===== src/rtl/divisor_pkg.sv =====
// -----------------------------------------------------------------------------
// divisor_pkg
// Shared types and helpers for the sequential divider slice.
//   estado_t             : controller states (NORM only used with early exit)
//   DIVISOR_SIZE_DEF     : default operand width
//   f_cnt_w()            : iteration-counter width, $clog2(size+1)
//   f_cociente_div_cero(): quotient pattern returned on divide-by-zero
// -----------------------------------------------------------------------------
package divisor_pkg;

    typedef enum logic [2:0] {
        IDLE = 3'd0,
        NORM = 3'd1,
        CALC = 3'd2,
        FIX  = 3'd3,
        DONE = 3'd4
    } estado_t;

    localparam int DIVISOR_SIZE_DEF = 32;

    // Widest operand the divide-by-zero pattern covers.
    localparam int DIVISOR_MAX_SIZE = 256;

    // Counter must hold the value SIZE itself, hence SIZE+1 codes.
    function automatic int f_cnt_w(input int size);
        return $clog2(size + 1);
    endfunction

    // All-ones quotient; callers keep the low SIZE bits.
    function automatic logic [DIVISOR_MAX_SIZE-1:0] f_cociente_div_cero();
        return {DIVISOR_MAX_SIZE{1'b1}};
    endfunction

endpackage


===== src/rtl/divisor_lzc.sv =====
// -----------------------------------------------------------------------------
// divisor_lzc
// Combinational leading-zero counter used by the early-exit build of the
// divider (DIVISOR_EARLY_EXIT_EN).
// Ports:
//   i_dato [SIZE-1:0]  : value to scan, MSB first
//   o_lz   [CNT_W-1:0] : number of leading zeros (SIZE when i_dato == 0)
// -----------------------------------------------------------------------------
module divisor_lzc
    import divisor_pkg::*;
#(
    parameter  int SIZE  = DIVISOR_SIZE_DEF,
    localparam int CNT_W = f_cnt_w(SIZE)
) (
    input  logic [SIZE-1:0]  i_dato,
    output logic [CNT_W-1:0] o_lz
);

    logic w_hallado;

    // Priority scan from the MSB: the first set bit fixes the count.
    always_comb begin
        o_lz      = CNT_W'(SIZE);
        w_hallado = 1'b0;
        for (int i = SIZE - 1; i >= 0; i--) begin
            if (!w_hallado && i_dato[i]) begin
                o_lz      = CNT_W'(SIZE - 1 - i);
                w_hallado = 1'b1;
            end else begin
                o_lz      = o_lz;
                w_hallado = w_hallado;
            end
        end
    end

endmodule


===== src/rtl/divisor_secuencial_param.sv =====
// -----------------------------------------------------------------------------
// divisor_secuencial_param
// Multi-cycle restoring divider, one quotient bit per clock, with per-operation
// signed/unsigned mode, busy flag and divide-by-zero flag.
// Optional build macro: DIVISOR_EARLY_EXIT_EN adds a NORM state that skips the
// leading zeros of |numerador| (same results, shorter latency).
// Ports:
//   clk, rst_n          : clock, asynchronous active-low reset
//   start               : request, accepted only in IDLE
//   signo               : 1 = signed two's complement, 0 = unsigned
//   numerador           : dividend  (captured with start)
//   denominador         : divisor   (captured with start)
//   cociente, resto     : quotient / remainder, held until next accepted start
//   done                : one-cycle pulse when results are valid
//   busy                : high while an operation is in flight
//   div_cero            : divide-by-zero flag, held with results
// -----------------------------------------------------------------------------
module divisor_secuencial_param
    import divisor_pkg::*;
#(
    parameter int SIZE = DIVISOR_SIZE_DEF
) (
    input  logic            clk,
    input  logic            rst_n,
    input  logic            start,
    input  logic            signo,
    input  logic [SIZE-1:0] numerador,
    input  logic [SIZE-1:0] denominador,
    output logic [SIZE-1:0] cociente,
    output logic [SIZE-1:0] resto,
    output logic            done,
    output logic            busy,
    output logic            div_cero
);

    localparam int                        CNT_W          = f_cnt_w(SIZE);
    localparam logic [DIVISOR_MAX_SIZE-1:0] C_PATRON     = f_cociente_div_cero();
    localparam logic [SIZE-1:0]           C_COC_DIV_CERO = C_PATRON[SIZE-1:0];
    localparam logic [SIZE-1:0]           C_UNO          = SIZE'(1);
    localparam logic [SIZE-1:0]           C_CERO         = {SIZE{1'b0}};
    localparam logic [CNT_W-1:0]          C_ITER         = CNT_W'(SIZE);
    localparam logic [CNT_W-1:0]          C_CNT_UNO      = CNT_W'(1);

    // Two's-complement negation in SIZE bits (MIN maps to itself, which
    // read as unsigned is exactly 2^(SIZE-1)).
    function automatic logic [SIZE-1:0] f_neg(input logic [SIZE-1:0] v);
        return ~v + C_UNO;
    endfunction

    estado_t r_estado;
    estado_t w_estado_sig;

    logic [SIZE-1:0]  r_dvd;     // dividend shifting out, quotient shifting in
    logic [SIZE-1:0]  r_dsr;     // divisor magnitude
    logic [SIZE:0]    r_rem;     // partial remainder
    logic [CNT_W-1:0] r_cnt;     // iterations left
    logic             r_q_neg;
    logic             r_r_neg;
    logic             r_dz;
    logic [SIZE-1:0]  r_cociente;
    logic [SIZE-1:0]  r_resto;
    logic             r_done;
    logic             r_busy;
    logic             r_div_cero;

    logic             w_num_neg;
    logic             w_den_neg;
    logic [SIZE-1:0]  w_num_mag;
    logic [SIZE-1:0]  w_den_mag;
    logic             w_den_cero;
    logic [SIZE+1:0]  w_shift;
    logic [SIZE+1:0]  w_sub;
    logic             w_neg;

    // Operand sign/magnitude decode on the capture cycle.
    always_comb begin
        w_num_neg  = signo & numerador[SIZE-1];
        w_den_neg  = signo & denominador[SIZE-1];
        w_num_mag  = w_num_neg ? f_neg(numerador) : numerador;
        w_den_mag  = w_den_neg ? f_neg(denominador) : denominador;
        w_den_cero = (denominador == C_CERO);
    end

    // One restoring step: trial subtract in SIZE+2 bits so the borrow
    // shows up in the top bit.
    always_comb begin
        w_shift = {r_rem, r_dvd[SIZE-1]};
        w_sub   = w_shift - {2'b00, r_dsr};
        w_neg   = w_sub[SIZE+1];
    end

`ifdef DIVISOR_EARLY_EXIT_EN
    logic [CNT_W-1:0] w_lz;

    divisor_lzc #(
        .SIZE (SIZE)
    ) u_lzc (
        .i_dato (r_dvd),
        .o_lz   (w_lz)
    );
`endif

    // State register.
    always_ff @(posedge clk or negedge rst_n) begin
        if (!rst_n) begin
            r_estado <= IDLE;
        end else begin
            r_estado <= w_estado_sig;
        end
    end

    // Next-state logic.
    always_comb begin
        w_estado_sig = r_estado;
        case (r_estado)
            IDLE: begin
                if (start) begin
                    if (w_den_cero) begin
                        w_estado_sig = FIX;
                    end else begin
`ifdef DIVISOR_EARLY_EXIT_EN
                        w_estado_sig = NORM;
`else
                        w_estado_sig = CALC;
`endif
                    end
                end else begin
                    w_estado_sig = IDLE;
                end
            end
`ifdef DIVISOR_EARLY_EXIT_EN
            NORM: begin
                if (r_dvd == C_CERO) begin
                    w_estado_sig = FIX;
                end else begin
                    w_estado_sig = CALC;
                end
            end
`endif
            CALC: begin
                if (r_cnt == C_CNT_UNO) begin
                    w_estado_sig = FIX;
                end else begin
                    w_estado_sig = CALC;
                end
            end
            FIX:     w_estado_sig = DONE;
            DONE:    w_estado_sig = IDLE;
            default: w_estado_sig = IDLE;
        endcase
    end

    // Datapath and result registers.
    always_ff @(posedge clk or negedge rst_n) begin
        if (!rst_n) begin
            r_dvd      <= {SIZE{1'b0}};
            r_dsr      <= {SIZE{1'b0}};
            r_rem      <= {(SIZE+1){1'b0}};
            r_cnt      <= {CNT_W{1'b0}};
            r_q_neg    <= 1'b0;
            r_r_neg    <= 1'b0;
            r_dz       <= 1'b0;
            r_cociente <= {SIZE{1'b0}};
            r_resto    <= {SIZE{1'b0}};
            r_div_cero <= 1'b0;
        end else begin
            case (r_estado)
                IDLE: begin
                    if (start) begin
                        r_dvd      <= w_num_mag;
                        r_dsr      <= w_den_mag;
                        r_cnt      <= C_ITER;
                        r_q_neg    <= w_num_neg ^ w_den_neg;
                        r_r_neg    <= w_num_neg;
                        r_dz       <= w_den_cero;
                        r_div_cero <= 1'b0;
                        // On divide-by-zero the remainder path re-applies the
                        // dividend sign, giving back numerador unchanged.
                        if (w_den_cero) begin
                            r_rem <= {1'b0, w_num_mag};
                        end else begin
                            r_rem <= {(SIZE+1){1'b0}};
                        end
                    end
                end
`ifdef DIVISOR_EARLY_EXIT_EN
                NORM: begin
                    // Leading zeros would only produce leading quotient zeros.
                    r_dvd <= r_dvd << w_lz;
                    r_cnt <= C_ITER - w_lz;
                end
`endif
                CALC: begin
                    r_rem <= w_neg ? w_shift[SIZE:0] : w_sub[SIZE:0];
                    r_dvd <= {r_dvd[SIZE-2:0], ~w_neg};
                    r_cnt <= r_cnt - C_CNT_UNO;
                end
                FIX: begin
                    if (r_dz) begin
                        r_cociente <= C_COC_DIV_CERO;
                    end else if (r_q_neg) begin
                        r_cociente <= f_neg(r_dvd);
                    end else begin
                        r_cociente <= r_dvd;
                    end
                    r_resto    <= r_r_neg ? f_neg(r_rem[SIZE-1:0]) : r_rem[SIZE-1:0];
                    r_div_cero <= r_dz;
                end
                default: begin
                    r_cnt <= r_cnt;
                end
            endcase
        end
    end

    // Registered handshake flags, one cycle behind the state.
    always_ff @(posedge clk or negedge rst_n) begin
        if (!rst_n) begin
            r_done <= 1'b0;
            r_busy <= 1'b0;
        end else begin
            r_done <= (r_estado == DONE);
            r_busy <= (r_estado == NORM) || (r_estado == CALC) || (r_estado == FIX);
        end
    end

    assign cociente = r_cociente;
    assign resto    = r_resto;
    assign done     = r_done;
    assign busy     = r_busy;
    assign div_cero = r_div_cero;

endmodule


===== config.mk =====
export PLATFORM = ihp-sg13g2
export DESIGN_NAME = divisor_secuencial_param
export DESIGN_NICKNAME = d
export VERILOG_FILES = /design/src/rtl/divisor_pkg.sv /design/src/rtl/divisor_lzc.sv /design/src/rtl/divisor_secuencial_param.sv
export SDC_FILE = /design/constraint.sdc
export NUM_CORES = 1
export LEC_CHECK = 0
export BUFFER_PORTS_ARGS = -buffer_cell sg13g2_buf_4
export CAP_MARGIN = 20
export CORE_ASPECT_RATIO = 0.7
export CORE_MARGIN = 20
export CORE_UTILIZATION = 40
export CTS_CLUSTER_SIZE = 8
export DETAILED_ROUTE_END_ITERATION = 8
export GPL_TIMING_DRIVEN = 0
export HOLD_SLACK_MARGIN = 0.05
export PLACE_DENSITY = 0.56
export SLEW_MARGIN = 15
export SYNTH_ARGS = -nofsm -noshare
export SYNTH_HDL_FRONTEND = slang
export SYNTH_SLANG_ARGS = --single-unit

===== constraint.sdc =====
create_clock -name clk -period 3.4 [get_ports clk]
set_input_delay 1.02 -clock clk [delete_from_list [all_inputs] [get_ports clk]]
set_output_delay 1.02 -clock clk [all_outputs]
set_load 0.02 [all_outputs]

# == Word level (Yosys, flattened, before mapping) ==
# Index checks and enable logic that the tools add are counted.
# op_classes
reduce_logical,9
bitwise_logic,8
eq_ne,6
n_mux,19
add_sub_neg,6
shifts,0
div_mod_pow,0
order_cmp,0
n_mul,0
# ops
cell,count
$mux 32,7
$add 32x1->32 const B,4
$not 32->32,4
$mux 33,2
$pmux 33 s2,1
$pmux 32 s2,1
$sub 34x32->34,1
$logic_not 32->1,1
$pmux 6 s2,1
$pmux 3 s3,1
$eq 3x2->1 const B,2
$eq 6x1->1 const B,1
$mux 6,1
$reduce_and 2->1,3
$sub 6x1->6 const B,1
$reduce_bool 2->1,2
$eq 3x1->1 const B,1
$eq 3x3->1 const B,1
$logic_not 3->1,1
$mux 1,3
$mux 3,1
$and 1x1->1,2
$logic_or 1x1->1,2
$ne 2x2->1 const B,1
other kinds (3),3
# word_totals
ramBits,0
rom_bits,0
reg_bits,176
word_cells,61
n_memories,0
latch_bits,0
output_inout_bits,67

# == Longest topological paths before layout ==
# depth
depth_word,6
depth_mapped,16
ltp_nobuf,12

# == Least setup slack after synthesis ==
# OpenSTA, ideal clock, no wires.
# synth_path
path_type,input port to flip-flop
start,input port numerador[0]
end,register r_rem[31]
stages,14
arrival_time_ns,2.764
setup_slack_ns,0.497
path_cell_list,buf_8 > or4_2 > nor4_2 > nand3b_1 > buf_4 > nor4_2 > nand3_1 > nor4_2 > nand3_1 > o21ai_1 > nand4_1 > nand2_1 > nand3_1 > a221oi_1
# synth_via
elab_chain_len,6
# synth_lines
item,line_no,rtl
from (decl),divisor_secuencial_param.sv:27,"input logic [SIZE-1:0] numerador,"
$not 32->32,divisor_secuencial_param.sv:47,return ~v + C_UNO;
$add 32x1->32,divisor_secuencial_param.sv:47,
$mux 32,divisor_secuencial_param.sv:79,w_num_mag = w_num_neg ? f_neg(numerador) : numerador;
$mux 32,divisor_secuencial_param.sv:179,if (w_den_cero) begin
$mux 33,divisor_secuencial_param.sv:169,if (start) begin
$pmux 33 s2,divisor_secuencial_param.sv:167,case (r_estado)
to (signal assigned),divisor_secuencial_param.sv:180,"r_rem <= {1'b0, w_num_mag};"
to (signal assigned),divisor_secuencial_param.sv:182,r_rem <= {(SIZE+1){1'b0}};
to (signal assigned),divisor_secuencial_param.sv:194,r_rem <= w_neg ? w_shift[SIZE:0] : w_sub[SIZE:0];
to (decl),divisor_secuencial_param.sv:55,logic [SIZE:0] r_rem;
# No other way between the ends. The select of a mux whose other input is x is not followed.
# A chain may end at the register's enable or synchronous reset.

# == Final worst setup path ==
# layout_path
start,input port denominador[0]
end,register r_rem[25]
# layout_via
elab_chain_len,4
# layout_lines
item,line_no,rtl
from (decl),divisor_secuencial_param.sv:28,"input logic [SIZE-1:0] denominador,"
$logic_not 32->1,divisor_secuencial_param.sv:81,w_den_cero = (denominador == C_CERO);
$mux 32,divisor_secuencial_param.sv:179,
$mux 33,divisor_secuencial_param.sv:169,
$pmux 33 s2,divisor_secuencial_param.sv:167,
# No other way between the ends. The select of a mux whose other input is x is not followed.

==> run_results.csv <==
group,metric,value,unit
timing,timing_hold_violations_final,0,
layout,nFillCells,3143,
clock_tree,tritoncts,"built",
timing,max_slew_margin,61.9,%
placement,dp_hpwl,47500,um
global_route,grt_pass1_vias,11700,
routing,metal3_length,30200,um
routing,vias_per_cell,6.25,
layout,layout-drive-gt1-share,12.2,%
worst_setup_path,r2r_cells,16,
clock_tree,clk_path_buf_depth,3,
power_and_ir_drop,power.leakage,1800,nW
routing,first_pass_iters,4,
die,die_y,233,um
power_and_ir_drop,peakVddDrop,10400,uV
die,ioPinCount,135,
worst_setup_path,cp_slowest_stage_delay,200,ps
worst_hold_path,worstHoldStart,"resto[5]",
die,num_rows,50,
timing,whs,284,ps
logic_synthesis,synth_cells,1497,
routing,drtIter0Drc,514,
timing,finalCritPeriodShare,95.1,%
layout,fin_area,0.0254,mm^2
die,die-area,0.0733,mm^2
layout,antenna_cells,0,
worst_setup_path,cp-end-kind,"register",
layout,multiInputGateArea,0.0110,mm^2
worst_setup_path,reg2reg_from,"r_rem[1]",
placement,numPortBuffers,131,
global_route,grt_pass1_wl,86300,um
timing,min_period,3230,ps
global_route,grt_max_degree,17,
die,n_tap_cell,0,
timing,clock_skew,9.09,ps
timing,worst_pin_slew,956,ps
logic_synthesis,synth_area_leader_cell,"dfrbpq_1",
timing,clock.fmax,309,MHz
power_and_ir_drop,internal-power,0.00794,W
layout,final_cell_mix,"buf_1 (210), o21ai_1 (194), nand2_1 (185)",
layout,ff_latch_area,0.00862,mm^2
worst_hold_path,hold_class,"reg -> reg",
placement,preCtsSetupSlack,-272,ps
logic_synthesis,ys_seq_area_share,40.7,%
global_route,antenna_found_initial,0,
worst_setup_path,r2r_slack,340,ps
die,die_w,315,um
timing,rsz0062_at_grt,"no",
logic_synthesis,postSynthAreaPerCell,14.2,um^2
logic_synthesis,synth_area_leaders,"dfrbpq_1 (41%), o21ai_1 (8.3%), xnor2_1 (7.3%)",
logic_synthesis,ys_types,36,
power_and_ir_drop,seqPwrFrac,37.6,%
die,start_util,40.8,%
layout,utilization,48.9,%
power_and_ir_drop,p_sw,0.00438,W
routing,drt_wl_total,58500,um
layout,layout_commonest_cell,"buf_1",
timing,setup_ws,165,ps
worst_setup_path,cp-start-kind,"input pin",
worst_setup_path,path_buf_inv,7,
routing,metal4_length,1080,um
worst_setup_path,critical_path_class,"in -> reg",
worst_setup_path,r2r_end,"r_rem[18]",
logic_synthesis,synth_top_area_share,40.7,%
timing,maxSlewViolCount,0,
clock_tree,root_buffer,"buf_8",
power_and_ir_drop,power_density,485,mW/mm^2
worst_setup_path,crit_top_cell,"buf_2",
worst_setup_path,crit_family,"simple AND/OR/NAND/NOR gates",
routing,top_layer_used,"Metal5",
worst_setup_path,cp_slowest_cell,"and4_1",
logic_synthesis,mappedNetlistArea,0.0212,mm^2
routing,drc,0,
clock_tree,numCtsBuffers,49,
timing,drv_fanout,1,
placement,detailed_place.area,0.0238,mm^2
clock_tree,clk_latency,380,ps
logic_synthesis,synth-seq-cells,176,
logic_synthesis,syn_nets,1565,
routing,vias,11200,
logic_synthesis,yosysWarnings,1,
global_route,gr-total-overflow,0,
worst_setup_path,cp_max_fo,8,
clock_tree,cts.htree.levels,5,
power_and_ir_drop,switching_share,35.5,%
worst_setup_path,cp.arrival,3470,ps
power_and_ir_drop,p_clk_share,17.5,%
global_route,grt_use_total,10.3,%
worst_setup_path,critPathRequiredTime,3640,ps
clock_tree,clk_pin_slew,30,ps
routing,drtAntennaViolNets,0,
die,core,0.0520,mm^2
placement,gp_congestion,0.484,
clock_tree,hold_buffers,0,
worst_hold_path,worst_hold_path.endpoint,"resto[5]",
timing,setup_viol,0,
layout,finalNetCount,1845,
worst_hold_path,holdPathStages,2,
worst_setup_path,path_cells,"buf_4 > nor4_2 > and4_1 > buf_2 > and4_1 > buf_2 > nand4_1 > buf_2 > nor3_2 > and3_2 > nand2b_1 > nor2_1 > buf_2 > nand2_2 > buf_2 > buf_2 > nor2_1 > a21oi_1 > o21ai_1",
routing,wl_per_cell,32.7,um
layout,syn2layout_area_growth,19.8,%
job,max_cap_viol_count,0,
outcome,violations,"fanout limit",
power_and_ir_drop,pwr-share-comb,44.9,%
outcome,status,"finished with violations",
routing,wl_metal2,26800,um
clock_tree,clock-sinks,176,
==> Yosys cell counts <==
cell type  count
a21o_1        11
a21oi_1       59
a221oi_1      20
a22oi_1       74
and2_1        13
and3_1         4
and3_2         1
and4_1         5
buf_1        114
buf_2          9
buf_4          8
buf_8          2
dfrbpq_1     176
inv_1        102
mux2_1         2
nand2_1      185
nand2_2        2
nand2b_1      47
nand2b_2       1
nand3_1       26
nand3b_1      10
nand4_1       17
nor2_1        96
nor2b_1       38
nor3_1        48
nor3_2         3
nor4_1        17
nor4_2         8
o21ai_1      194
or2_1         11
or2_2          1
or3_1          7
or4_1          8
or4_2          1
xnor2_1      107
xor2_1        70
==> sequential cells by signal, summed over array words and instances, names as in the netlist <==
signal	flops
r_rem	33
cociente	32
r_dsr	32
r_dvd	32
resto	32
r_cnt	6
r_estado	3
busy	1
div_cero	1
done	1
r_dz	1
r_q_neg	1
r_r_neg	1
==> worst register-to-register path, stage delays in order, from the launching register on <==
cell	delay (ps)
dfrbpq_1	170
buf_4	70
buf_1	150
nor2b_1	120
nor3_1	220
or4_1	170
nand4_1	200
a21o_1	220
nand3_1	70
a21oi_1	130
nor3_1	150
xor2_1	410
buf_4	240
buf_1	280
nor2_1	120
xnor2_1	110
o21ai_1	100
==> kinds of logic after synthesis <==
family                    after synthesis  share of synthesized area [%]
muxes                                   2                          0.171
buffers and inverters                 235                           7.67
and+or+nand+nor                       549                           22.7
AOI/OAI and AO/OA                     358                           16.6
DFF                                   176                           40.7
xor gates and xnor gates              177                           12.1
==> worst max-delay path by stage <==
stage / from / endpoint / slack (ps) / depth (start not counted)
2_1_floorplan: numerador[0] / r_rem[31] / 500 / 14
3_3_place_gp: denominador[0] / r_rem[25] / -140 / 17
3_5_place_dp: denominador[0] / r_rem[24] / -270 / 18
4_1_cts: denominador[0] / r_rem[24] / 120 / 18
5_1_grt: r_rem[1] / r_rem[24] / 30 / 16
6_report: denominador[0] / r_rem[25] / 170 / 19
==> final cells by class <==
cell class	instances	area share, %
clock buffers	49	5.92
repair buffers	229	10.3
clock inverters	16	0.343
inverters	102	2.18
plain buffers	133	4.22
flip-flops and latches	176	33.9
multi-input cells	1086	43.1
==> power by group through the flow <==
stage / registers (W) / logic [W] / clock network [W]
after floorplan: 0.00474 / 0.00352 / 0
after global placement: 0.00465 / 0.00522 / 0
after detailed placement: 0.00465 / 0.00548 / 0
after CTS: 0.00463 / 0.00551 / 0.00216
after global routing: 0.00470 / 0.00610 / 0.00226
final: 0.00463 / 0.00553 / 0.00216
==> repair_timing <==
item / in CTS / in global routing
resized for setup: 0 / 1
setup buffers: 0 / 2
endpoints found under the setup margin: 0 / 3
==> metrics by stage <==
stage / std cells / setup TNS, ps / power [W]
CTS: 1789 / 0 / 0.0123
global route: 1791 / 0 / 0.0131
finish: 1791 / 0 / 0.0123
global placement: 1628 / -778 / 0.00987
detailed placement: 1724 / -2920 / 0.0101
floorplan: 1497 / 0 / 0.00825
==> per-layer routing <==
layer / global-route usage [%] / vias to the layer above
Metal5: 0.206 / -
Metal4: 0.0694 / 18
Metal3: 19.7 / 186
Metal2: 21.3 / 5247
Metal1: - / 5747
Power figures use the tool's default switching activity.
